[config.mk]
export PLATFORM = asap7
export DESIGN_NAME = tdc_capture_seq
export DESIGN_NICKNAME = d
export VERILOG_FILES = /design/src/rtl/tdc_pkg.sv /design/src/rtl/tdc_popcount.sv /design/src/rtl/tdc_capture_seq.sv
export SDC_FILE = /design/constraint.sdc
export NUM_CORES = 1
export LEC_CHECK = 0
export CAP_MARGIN = 40
export CORE_UTILIZATION = 47
export CORNER = TC
export DETAILED_ROUTE_END_ITERATION = 6
export DONT_BUFFER_PORTS = 1
export GPL_TIMING_DRIVEN = 0
export MAX_ROUTING_LAYER = M5
export PLACE_DENSITY = 0.74
export SLEW_MARGIN = 10
export SYNTH_ARGS = -nofsm -noshare
export SYNTH_HDL_FRONTEND = slang
export SYNTH_SLANG_ARGS = --single-unit
[constraint.sdc]
# times in ps, capacitances in fF
create_clock -name clk -period 2280 [get_ports clk]
set_input_delay 342 -clock clk [delete_from_list [all_inputs] [get_ports clk]]
set_output_delay 342 -clock clk [all_outputs]
set_load 1 [all_outputs]
[src/rtl/tdc_pkg.sv]
// Shared definitions for the TDC capture sequencer.
//   state_t      : measurement sequencer states
//   fine_width() : width of the population-count fine code for a tap count
//   FINE_LSB     : bit offset of the fine code inside the output word
//   coarse_lsb() : bit offset of the coarse timestamp inside the output word
package tdc_pkg;

  typedef enum logic [2:0] {
    S_IDLE,
    S_ARMED,
    S_CAPTURE,
    S_SAMPLE,
    S_ENCODE,
    S_OUTPUT,
    S_HOLD
  } state_t;

  // A popcount of N taps ranges over 0..N, so it needs clog2(N+1) bits.
  function automatic int fine_width(input int tap_num);
    return $clog2(tap_num + 1);
  endfunction

  // Output word layout: fine code in the LSBs, coarse timestamp above it.
  localparam int FINE_LSB = 0;

  function automatic int coarse_lsb(input int tap_num);
    return FINE_LSB + fine_width(tap_num);
  endfunction

endpackage

[src/rtl/tdc_popcount.sv]
// Registered population count of the latched thermometer word.
// Counting ones rather than searching for the first zero makes the code
// insensitive to bubbles in the delay-line snapshot.
//   clk, rst : clock and asynchronous active-high reset
//   en       : load the count register this cycle
//   taps     : TAP_NUM-bit thermometer snapshot
//   count    : FINE_W-bit registered number of ones in taps
module tdc_popcount
  import tdc_pkg::*;
#(
  parameter int TAP_NUM = 64,
  localparam int FINE_W = fine_width(TAP_NUM)
) (
  input  logic               clk,
  input  logic               rst,
  input  logic               en,
  input  logic [TAP_NUM-1:0] taps,
  output logic [FINE_W-1:0]  count
);

  logic [FINE_W-1:0] sum;

  always_comb begin
    sum = '0;
    for (int i = 0; i < TAP_NUM; i++) begin
      sum = sum + FINE_W'(taps[i]);
    end
  end

  always_ff @(posedge clk or posedge rst) begin
    if (rst) begin
      count <= '0;
    end else if (en) begin
      count <= sum;
    end
  end

endmodule

[src/rtl/tdc_capture_seq.sv]
// TDC measurement sequencer (initiator side of the clr/latch interface).
// Waits for a synchronized hit, raises clr so the latch controller freezes the
// delay line, reads back the thermometer taps, encodes them by popcount and
// emits {coarse timestamp, fine code} on a valid/ready stream. clr is then held
// low for a hold-off window so the next rising edge is seen cleanly.
//   clk, rst   : clock and asynchronous active-high reset
//   arm_en     : level, permits arming
//   hit_sync   : hit flag already synchronized to clk
//   tap_data   : latched thermometer snapshot, stable after the latch pulse
//   clr        : registered; its rising edge triggers the latch pulse
//   out_data   : {coarse, fine} measurement word
//   out_valid  : out_data valid
//   out_ready  : downstream accept
//   busy       : high outside IDLE and ARMED
//   drop_cnt   : saturating count of hits ignored while not ARMED
module tdc_capture_seq
  import tdc_pkg::*;
#(
  parameter int TAP_NUM = 64,
  parameter int CNT_W   = 16,
  parameter int HOLDOFF = 4,
  localparam int FINE_W = fine_width(TAP_NUM)
) (
  input  logic                    clk,
  input  logic                    rst,
  input  logic                    arm_en,
  input  logic                    hit_sync,
  input  logic [TAP_NUM-1:0]      tap_data,
  output logic                    clr,
  output logic [CNT_W+FINE_W-1:0] out_data,
  output logic                    out_valid,
  input  logic                    out_ready,
  output logic                    busy,
  output logic [7:0]              drop_cnt
);

  localparam int HC_W = $clog2(HOLDOFF + 1);
  localparam int COARSE_LSB = coarse_lsb(TAP_NUM);

  state_t             state;
  state_t             state_nxt;
  logic [HC_W-1:0]    hold_cnt;
  logic [HC_W-1:0]    hold_nxt;
  logic [CNT_W-1:0]   coarse;
  logic [CNT_W-1:0]   ts_reg;
  logic [TAP_NUM-1:0] tap_reg;
  logic [FINE_W-1:0]  fine;

  // Next-state logic. HOLD lasts exactly HOLDOFF cycles; together with the
  // ARMED cycle that follows, clr is low for more than HOLDOFF cycles.
  always_comb begin
    state_nxt = state;
    hold_nxt  = hold_cnt;
    unique case (state)
      S_IDLE:    if (arm_en) state_nxt = S_ARMED;
      S_ARMED: begin
        if (!arm_en)       state_nxt = S_IDLE;
        else if (hit_sync) state_nxt = S_CAPTURE;
      end
      S_CAPTURE: state_nxt = S_SAMPLE;
      S_SAMPLE:  state_nxt = S_ENCODE;
      S_ENCODE:  state_nxt = S_OUTPUT;
      S_OUTPUT: begin
        if (out_valid && out_ready) begin
          state_nxt = S_HOLD;
          hold_nxt  = HC_W'(HOLDOFF);
        end
      end
      S_HOLD: begin
        if (hold_cnt <= HC_W'(1)) begin
          hold_nxt  = '0;
          state_nxt = arm_en ? S_ARMED : S_IDLE;
        end else begin
          hold_nxt = hold_cnt - HC_W'(1);
        end
      end
      default:   state_nxt = S_IDLE;
    endcase
  end

  // State and registered control outputs. clr is high exactly while the
  // sequencer is between the hit and the accepted output word, so it only
  // toggles on ARMED->CAPTURE and OUTPUT->HOLD.
  always_ff @(posedge clk or posedge rst) begin
    if (rst) begin
      state     <= S_IDLE;
      clr       <= 1'b0;
      out_valid <= 1'b0;
      hold_cnt  <= '0;
    end else begin
      state     <= state_nxt;
      clr       <= (state_nxt inside {S_CAPTURE, S_SAMPLE, S_ENCODE, S_OUTPUT});
      out_valid <= (state_nxt == S_OUTPUT);
      hold_cnt  <= hold_nxt;
    end
  end

  // Datapath: free-running coarse counter, timestamp at the hit, tap snapshot
  // one cycle after the latch pulse, and the dropped-hit counter.
  always_ff @(posedge clk or posedge rst) begin
    if (rst) begin
      coarse   <= '0;
      ts_reg   <= '0;
      tap_reg  <= '0;
      drop_cnt <= '0;
    end else begin
      coarse <= coarse + CNT_W'(1);
      if (state == S_ARMED && state_nxt == S_CAPTURE) begin
        ts_reg <= coarse;
      end
      if (state == S_SAMPLE) begin
        tap_reg <= tap_data;
      end
      if (hit_sync && state != S_ARMED && drop_cnt != 8'hFF) begin
        drop_cnt <= drop_cnt + 8'd1;
      end
    end
  end

  tdc_popcount #(
    .TAP_NUM (TAP_NUM)
  ) u_popcount (
    .clk   (clk),
    .rst   (rst),
    .en    (state == S_ENCODE),
    .taps  (tap_reg),
    .count (fine)
  );

  always_comb begin
    out_data = '0;
    out_data[FINE_LSB +: FINE_W]  = fine;
    out_data[COARSE_LSB +: CNT_W] = ts_reg;
  end

  assign busy = !(state inside {S_IDLE, S_ARMED});

endmodule
==> results of run 1 <==
[path summary, 6_finish.rpt]
kind | from | end | slack [ps] | cells past startpoint
min | u_popcount.count[5] | u_popcount.count[5] | 57 | 1
min in group asynchronous | rst | ts_reg[0] | 253 | 1
max reg2reg | tap_reg[44] | u_popcount.count[5] | 1348 | 19
max | tap_reg[44] | u_popcount.count[5] | 1348 | 19
min reg2reg | u_popcount.count[5] | u_popcount.count[5] | 57 | 1
max in group asynchronous | rst | tap_reg[60] | 1920 | 2
[placed cells by master (no fill, tap or decap), drive strengths merged]
cell,instances
OAI21,11
XOR2,15
OR3,16
BUF,45
INV,122
MAJ,1
NAND2,90
AND2,10
TIEHI,119
OR2,3
AO21,7
AO221,1
OA211,4
FA,54
AOI21,1
OR5,1
DFFASRHQN,119
NOR2,4
AO22,1
OA21,89
AND3,6
XNOR2,14
AND5,1
AOI211,1
OR4,8
NAND3,1
OAI22,2
[cell families (layout without fill, tap and decap cells)]
group | count (synthesis) | count (layout) | synth area share [%]
AND/OR/NAND/NOR | 140 | 140 | 13.6
buffers and inverters | 133 | 167 | 6.97
flip-flops | 119 | 119 | 48.9
AO/OA/AOI/OAI | 117 | 117 | 13.3
adder cells (fa/ha/maj) | 55 | 55 | 12.1
XOR/XNOR | 29 | 29 | 5.05
other | 1 | 119 | 0.0474
[layout make-up]
type | instances | area, um^2 | area share [%]
plain buffers | 21 | 1.53 | 1.44
repair buffers | 2 | 0.875 | 0.823
multi-input cells | 341 | 40.6 | 38.2
tie cells | 119 | 5.21 | 4.90
flip-flops and latches | 119 | 45.1 | 42.5
well taps | 102 | 2.97 | 2.80
clock inverters | 10 | 0.831 | 0.782
inverters | 112 | 4.94 | 4.65
clock buffers | 22 | 4.17 | 3.92
[critical path: stages (launching register included)]
cell and delay (ps):
DFFASRHQNx1 73, FAx1 78, INVx1 21, FAx1 65
FAx1 79, FAx1 70, INVx1 20, FAx1 51
INVx1 22, FAx1 58, INVx1 18, FAx1 58
FAx1 69, FAx1 41, FAx1 38, MAJx2 39
AO21x1 28, OA211x2 40, OA21x2 25, OAI22x1 13
[per-layer routing]
| metal | GRT usage, % | routed length [um] |
|---|---|---|
| M7 | - | 0 |
| M2 | 17.8 | 562 |
| M5 | 5.05 | 156 |
| M3 | 15.4 | 794 |
| M4 | 3.83 | 184 |
| M6 | - | 0 |
[per-stage QoR]
| step | util (%) | cells | instance area, um^2 |
|---|---|---|---|
| 2_1_floorplan | - | 712 | 97.4 |
| 3_3_place_gp | 52.3 | 814 | 100 |
| 3_5_place_dp | 52.8 | 816 | 101 |
| 4_1_cts | 55.4 | 848 | 106 |
| 5_1_grt | 55.4 | 848 | 106 |
| 6_report | 55.4 | 848 | 106 |
==> flow_summary_export.csv, run 1 <==
group,metric,value,unit
floorplanning,placementRows,51,
logic_synthesis,ys_seq_area_share,48.9,%
route,drt-wirelength-per-cell,2.00,um
route,detail_route.iter0.violations,142,
route,routed_via_density,6.44,
finish,n_antenna_cell,0,
sta,fmax,1070,MHz
finish,finalNetCount,856,
sta,slew_headroom,67.3,%
sta,hold_viol_final,0,
min_path,min_path_type,"register to register",
route,dr.pass1.iters,4,
finish,syn2layout_area_growth,15.2,%
logic_synthesis,ys_async_sr_fraction,100,%
sta,tightest_slew,105,ps
route,antenna_left,0,
setup_path,worstSetupPathType,"register to register",
setup_path,crit_required,2340,ps
floorplanning,dieArea,256,um^2
finish,drive_gt1_share,25.7,%
setup_path,arrival,992,ps
job,maxCapViolCount,0,
global_routing,grt_pass1_vias,5455,
logic_synthesis,synthTopCellsByArea,"DFFASRHQNx1 49%, FAx1 12%, OA21x2 9.9%, NAND2x1 8.5%, INVx1 5.3%",
sta,rsz0062_at_grt,"no",
sta,fin_setup_tns,0,ps
placed_design,io_buffers,0,
sta,final-setup-viol-count,0,
status,status,"finished clean",
floorplanning,io_pins,103,
cts,h-tree-depth,4,
setup_path,cp-start-kind,"register",
logic_synthesis,yosys_register_bits,119,
logic_synthesis,synth-main-ff-cell,"DFFASRHQNx1",
route,route.vias.total,5464,
logic_synthesis,syn_area,92.2,um^2
logic_synthesis,synth.top_cells.by_count,"119 x DFFASRHQNx1, 112 x INVx1, 90 x NAND2x1, 89 x OA21x2, 54 x FAx1",
cts,hold_buffers,0,
setup_path,crit_fanout,3,
finish,nFillCells,936,
logic_synthesis,synth_cell_types,27,
placed_design,gp_congestion,0.646,
floorplanning,coreArea,192,um^2
cts,insertion_delay,83,ps
global_routing,grt_max_degree,44,
setup_path,worst_setup_path_end_kind,"register",
logic_synthesis,yosysWarnings,1,
route,drcViolationCount,0,
cts,clk_path_buf_depth,2,
cts,cts-buffers-inserted,17,
cts,tritoncts,"done",
sta,holdWs,57.5,ps
global_routing,gr-usage-all-layers,11.0,%
placed_design,hpwl,1.34,mm
cts,clock-root-buffer,"BUFx4",
logic_synthesis,synth.top_cell.area_share,48.9,%
logic_synthesis,synth_area_per_cell,0.155,um^2
sta,period_minus_slack,932,ps
global_routing,grt_remaining_overflow,0,
route,totalWireLength,1.70,mm
sta,slew_violations,0,
cts,cts.clk_slew.worst_paths,15,ps
cts,cts_sinks,119,
logic_synthesis,yosys.area.top_type,"DFFASRHQNx1",
floorplanning,die_w,16.0,um
sta,clock_skew,5.09,ps
finish,largest_register_ffs,64,
logic_synthesis,synthCells,594,
sta,layout_setup_ws,1348,ps
floorplanning,die_height,16.0,um
logic_synthesis,yosysMostFrequentCell,"DFFASRHQNx1",
placed_design,pre_cts_ws,1339,ps
cts,postCtsSetupRepairBufs,0,
global_routing,grt_pass1_wl,2.75,mm
cts,post_cts_resized,0,
sta,period_share,40.9,%
floorplanning,start_util,48.1,%
Power of run 1 is not shown: default switching activity piles up to over one toggle a cycle in this logic, so the estimate is an artifact.
==> inputs of run 2 (changes only) <==
--- a/config.mk
+++ b/config.mk
@@ -5,6 +5,7 @@
 export SDC_FILE = /design/constraint.sdc
 export NUM_CORES = 1
 export LEC_CHECK = 0
+export ABC_AREA = 1
 export CAP_MARGIN = 40
 export CORE_UTILIZATION = 47
 export CORNER = TC
==> constraint.sdc (replaced) <==
# times in ps, capacitances in fF
create_clock -name clk -period 880 [get_ports clk]
set_input_delay 132 -clock clk [delete_from_list [all_inputs] [get_ports clk]]
set_output_delay 132 -clock clk [all_outputs]
set_load 1 [all_outputs]
==> flow_summary_export.csv, run 2 <==
group,metric,value,unit
global_routing,top_usage_layer,"M2",
floorplanning,dieArea,260,um^2
min_path,min_path_type,"input port to asynchronous set/reset pin",
route,detail_route.iter0.violations,135,
cts,hold_buffers,0,
floorplanning,die_height,16.1,um
floorplanning,placementRows,51,
finish,largest_register_ffs,64,
setup_path,cp-start-kind,"register",
sta,fin_setup_tns,0,ps
job,maxCapViolCount,0,
route,drcViolationCount,0,
logic_synthesis,ys_async_sr_fraction,100,%
logic_synthesis,synth.top_cells.by_count,"127 x INVx1, 119 x DFFASRHQNx1, 93 x NOR2x1, 90 x AO21x1, 54 x FAx1",
logic_synthesis,synth_area_per_cell,0.151,um^2
logic_synthesis,synth-simple-area-share,15.7,%
global_routing,grt_remaining_overflow,0,
global_routing,grt_pass1_vias,5519,
placed_design,io_buffers,0,
route,antenna_left,0,
floorplanning,start_util,48.4,%
setup_path,worst_setup_path_end_kind,"register",
sta,slew_headroom,65.3,%
finish,finalNetCount,888,
logic_synthesis,synth_compound_area_share,10.7,%
sta,final-setup-viol-count,0,
sta,fmax,1140,MHz
finish,nFillCells,923,
logic_synthesis,ys_seq_area_share,48.2,%
logic_synthesis,synth_comb_area_leader,"simple AND/OR/NAND/NOR gates",
sta,period_share,99.9,%
cts,h-tree-depth,4,
sta,period_minus_slack,879,ps
sta,slew_violations,0,
sta,rsz0062_at_grt,"yes",
setup_path,arrival,942,ps
logic_synthesis,synthXorXnorAreaFrac,5.67,%
sta,hold_viol_final,0,
global_routing,grt_max_degree,43,
setup_path,worst_r2r_path_depth,23,
global_routing,grtUsagem3,15.9,%
finish,final_cell_mix,"126 x INVx1, 119 x DFFASRHQNx1, 119 x TIEHIx1, 93 x NOR2x1, 90 x AO21x1",
cts,post_cts_resized,0,
sta,tightest_slew,111,ps
route,route.vias.total,5452,
cts,cts_sinks,119,
setup_path,crit_fanout,3,
route,routed_via_density,6.20,
logic_synthesis,synth_cell_types,30,
status,status,"finished clean",
setup_path,crit_required,943,ps
cts,clk_path_buf_depth,2,
global_routing,grt_use_m4,3.72,%
logic_synthesis,synth.top_cell.area_share,48.2,%
logic_synthesis,synthTopCellsByArea,"DFFASRHQNx1 48%, FAx1 12%, NOR2x1 8.7%, AO21x1 8.4%, INVx1 5.9%",
floorplanning,die_w,16.1,um
floorplanning,coreArea,193,um^2
cts,cts.clk_slew.worst_paths,14,ps
placed_design,hpwl,1.34,mm
setup_path,worstSetupPathType,"register to register",
finish,n_antenna_cell,0,
finish,syn2layout_area_growth,15.6,%
logic_synthesis,synthAdderAreaFrac,11.9,%
global_routing,gr-usage-all-layers,10.9,%
floorplanning,io_pins,103,
finish,drive_gt1_share,16.6,%
placed_design,gp_congestion,0.611,
logic_synthesis,synthCells,621,
logic_synthesis,yosysWarnings,1,
route,drt-wirelength-per-cell,1.91,um
logic_synthesis,syn_area,93.6,um^2
finish,final_common_cell,"INVx1",
cts,insertion_delay,84,ps
cts,cts-buffers-inserted,17,
cts,clock-root-buffer,"BUFx4",
cts,tritoncts,"done",
route,totalWireLength,1.68,mm
sta,clock_skew,5.67,ps
global_routing,grt_pass1_wl,2.77,mm
logic_synthesis,synth-main-ff-cell,"DFFASRHQNx1",
logic_synthesis,yosys.area.top_type,"DFFASRHQNx1",
route,dr.pass1.iters,4,
logic_synthesis,yosysMostFrequentCell,"INVx1",
logic_synthesis,yosys_register_bits,119,
global_routing,m2_usage,17.7,%
[run 2: cell types whose count changed in the layout (fill, tap and decap cells not counted), moves of 7 or more]
| cell | delta |
|---|---|
| AO21x1 | +83 |
| INVx1 | +15 |
| NAND2x1 | -71 |
| NOR2x1 | +89 |
| OA21x2 | -81 |
| OAI21x1 | -7 |
| OR3x1 | -15 |
| XNOR2x2 | -9 |
| XOR2x2 | +12 |
[run 2: worst paths after layout]
kind                               from                   to  slack (ps)
setup reg to reg             tap_reg[1]  u_popcount.count[6]           1
min in group clk           tap_data[21]          tap_reg[21]          52
max in group asynchronous           rst          tap_reg[46]         717
hold / removal                      rst           ts_reg[13]          44
hold reg to reg             drop_cnt[7]          drop_cnt[7]          55
setup / recovery             tap_reg[1]  u_popcount.count[6]           1
[run 2: timing repair]
action                                 4_1_cts  5_1_grt
pin swaps                                    1        3
endpoints found under the hold margin        0        0
setup buffers                                3        2
setup endpoints to repair                    4        6
[run 2: metrics by stage]
step	setup slack, ps	std cells	hold slack, ps	utilization [%]	cell area [um^2]
2_1_floorplan	36.9	739	53.6	-	98.8
3_3_place_gp	-10.9	841	55.2	52.6	102
3_5_place_dp	-18.3	843	56.0	53.1	103
4_1_cts	-15.3	878	46.0	55.9	108
5_1_grt	-53.6	880	39.5	56.0	108
6_report	1.15	880	43.6	56.0	108
[run 2: layout make-up]
| type | instances | area [um^2] | share of cell area [%] |
|---|---|---|---|
| Clock inverter | 12 | 1.30 | 1.20 |
| Sequential cell | 119 | 45.1 | 41.7 |
| Buffer | 20 | 1.53 | 1.41 |
| Tap cell | 102 | 2.97 | 2.75 |
| Timing Repair Buffer | 7 | 1.20 | 1.10 |
| Inverter | 131 | 5.83 | 5.39 |
| Tie cell | 119 | 5.21 | 4.81 |
| Multi-Input combinational cell | 350 | 41.2 | 38.0 |
| Clock buffer | 20 | 3.98 | 3.68 |
[run 2: cells by family after synthesis]
logic type | Yosys count
and+or+nand+nor | 153
buffers and inverters | 151
DFF | 119
AOI/OAI and AO/OA | 109
adders and majority gates | 55
xor gates and xnor gates | 33
other | 1
[run 2: per-layer routing]
metal,wire length [um],part of all wire [%]
M7,0,0
M4,203,12
M5,119,7.1
M2,552,33
M3,806,48
M6,0,0
[run 2: critical path, stage by stage (launching register included)]
cell         delay [ps]
DFFASRHQNx1          67
XNOR2x2              42
FAx1                 42
INVx1                19
FAx1                 41
INVx1                21
FAx1                 59
INVx1                21
FAx1                 52
INVx1                21
FAx1                 58
INVx1                21
FAx1                 52
INVx1                20
FAx1                 64
FAx1                 67
FAx1                 40
FAx1                 32
INVx1                14
AND2x2               20
AO21x1               23
AOI21x1              15
OAI21x1              20
OA21x2               24
Power of run 2 is left out for the same reason.
==> inputs of run 3 (changes only) <==
--- a/config.mk
+++ b/config.mk
@@ -5,7 +5,7 @@
 export SDC_FILE = /design/constraint.sdc
 export NUM_CORES = 1
 export LEC_CHECK = 0
-export ABC_AREA = 1
+export ABC_AREA = 0
 export CAP_MARGIN = 40
 export CORE_UTILIZATION = 47
 export CORNER = TC
==> flow_summary_export.csv, run 3 (synthesized netlist as in run 1, its figures left out) <==
group,metric,value,unit
status,status,"finished with violations",
status,failed_checks,"negative setup slack",
floorplanning,dieArea,256,um^2
sta,rsz0062_at_grt,"yes",
global_routing,grt_max_degree,44,
placed_design,io_buffers,0,
cts,cts.clk_slew.worst_paths,14,ps
cts,hold_buffers,0,
setup_path,crit_fanout,3,
min_path,min_path_type,"input port to asynchronous set/reset pin",
finish,drive_gt1_share,26.8,%
cts,cts_sinks,119,
floorplanning,die_height,16.0,um
cts,h-tree-depth,4,
finish,final_cell_mix,"119 x DFFASRHQNx1, 119 x TIEHIx1, 110 x INVx1, 90 x NAND2x1, 89 x OA21x2",
finish,finalNetCount,865,
route,routed_via_density,6.39,
route,wl_m2,562,um
finish,nFillCells,936,
setup_path,cp-start-kind,"register",
placed_design,pre_cts_ws,-61.4,ps
sta,hold_viol_final,0,
sta,tightest_slew,105,ps
finish,regArea,45.1,um^2
route,totalWireLength,1.70,mm
sta,period_share,104,%
route,wl_m3,800,um
floorplanning,coreArea,192,um^2
cts,tritoncts,"done",
route,detail_route.iter0.violations,155,
cts,insertion_delay,83,ps
setup_path,arrival,974,ps
floorplanning,start_util,48.1,%
route,dr.pass1.iters,4,
global_routing,gr-usage-all-layers,11.1,%
finish,syn2layout_area_growth,16.1,%
setup_path,worst_setup_path_end_kind,"register",
route,route.m4.wl,187,um
route,antenna_left,0,
global_routing,grt_pass1_vias,5515,
floorplanning,io_pins,103,
job,maxCapViolCount,0,
sta,period_minus_slack,913,ps
route,drt-wirelength-per-cell,1.99,um
sta,slew_headroom,67.2,%
floorplanning,placementRows,51,
cts,clock-root-buffer,"BUFx4",
sta,slew_violations,0,
cts,clk_path_buf_depth,2,
setup_path,reg2reg_from,"tap_reg[36]",
setup_path,crit_required,940,ps
sta,fmax,1090,MHz
finish,multi_input_area,40.6,um^2
cts,cts-buffers-inserted,17,
route,drcViolationCount,0,
finish,fin_util,55.8,%
placed_design,hpwl,1.34,mm
finish,largest_register_ffs,64,
global_routing,grt_pass1_wl,2.77,mm
sta,final-setup-viol-count,4,
sta,layout_setup_ws,-33.3,ps
route,route.vias.total,5473,
setup_path,worstSetupPathType,"register to register",
placed_design,gp_congestion,0.646,
global_routing,grt_remaining_overflow,0,
sta,clock_skew,5.12,ps
floorplanning,die_w,16.0,um
setup_path,cp-startpoint,"tap_reg[36]",
finish,n_antenna_cell,0,
run 3: cell count changes in the layout (fill, tap and decap cells not counted), sizes merged, moves of 15 or more:
cell,delta
OR3,+15
NOR2,-94
NAND2,+68
OA21,+81
INV,-20
AO21,-83
run 3: final cells by class:
class	instances	share of cell area, %
Buffer	21	1.43
Inverter	112	4.63
Tap cell	102	2.78
Timing Repair Buffer	11	1.55
Clock inverter	10	0.776
Tie cell	119	4.86
Clock buffer	22	3.90
Multi-Input combinational cell	341	37.9
Sequential cell	119	42.1
run 3: final timing paths:
path / end / slack, ps / depth (start not counted)
setup / recovery: u_popcount.count[5] / -33 / 19
min in group clk: tap_reg[54] / 56 / 1
hold reg to reg: u_popcount.count[5] / 58 / 1
setup reg to reg: u_popcount.count[5] / -33 / 19
max in group asynchronous: tap_reg[60] / 733 / 2
hold / removal: ts_reg[0] / 43 / 1
run 3: metal layers:
metal  vias up  part of all wire (%)  global-route usage (%)
M4          90                    11                    3.84
M1        1903                     -                       -
M6           0                     0                       -
M3         333                    47                    15.6
M5           0                   9.0                    5.01
M2        3147                    33                    17.9
M7           -                     0                       -
run 3: critical path, cell delays in order, from the launching register on:
cell         delay (ps)
DFFASRHQNx1          62
INVx1                20
FAx1                 62
FAx1                 79
FAx1                 77
FAx1                 70
INVx1                20
FAx1                 51
INVx1                22
FAx1                 58
INVx1                18
FAx1                 58
FAx1                 69
FAx1                 41
FAx1                 38
MAJx2                39
AO21x1               27
OA211x2              40
OA21x2               25
OAI22x1              13
run 3: per-stage QoR:
stage          hold WS, ps  instance area [um^2]  cells  setup TNS, ps
2_1_floorplan         55.2                  97.4    712              0
3_3_place_gp          57.4                   100    814           -135
3_5_place_dp          58.2                   101    816           -168
4_1_cts               45.6                   107    857           -151
5_1_grt               40.7                   107    857           -356
6_report              43.2                   107    857          -93.7
run 3: repair_timing:
| action | 4_1_cts | 5_1_grt |
|---|---|---|
| setup buffers | 9 | 0 |
| pin swaps | 2 | 2 |
| setup endpoints to repair | 5 | 6 |
| resized for setup | 0 | 1 |
Power of run 3 is left out for the same reason.
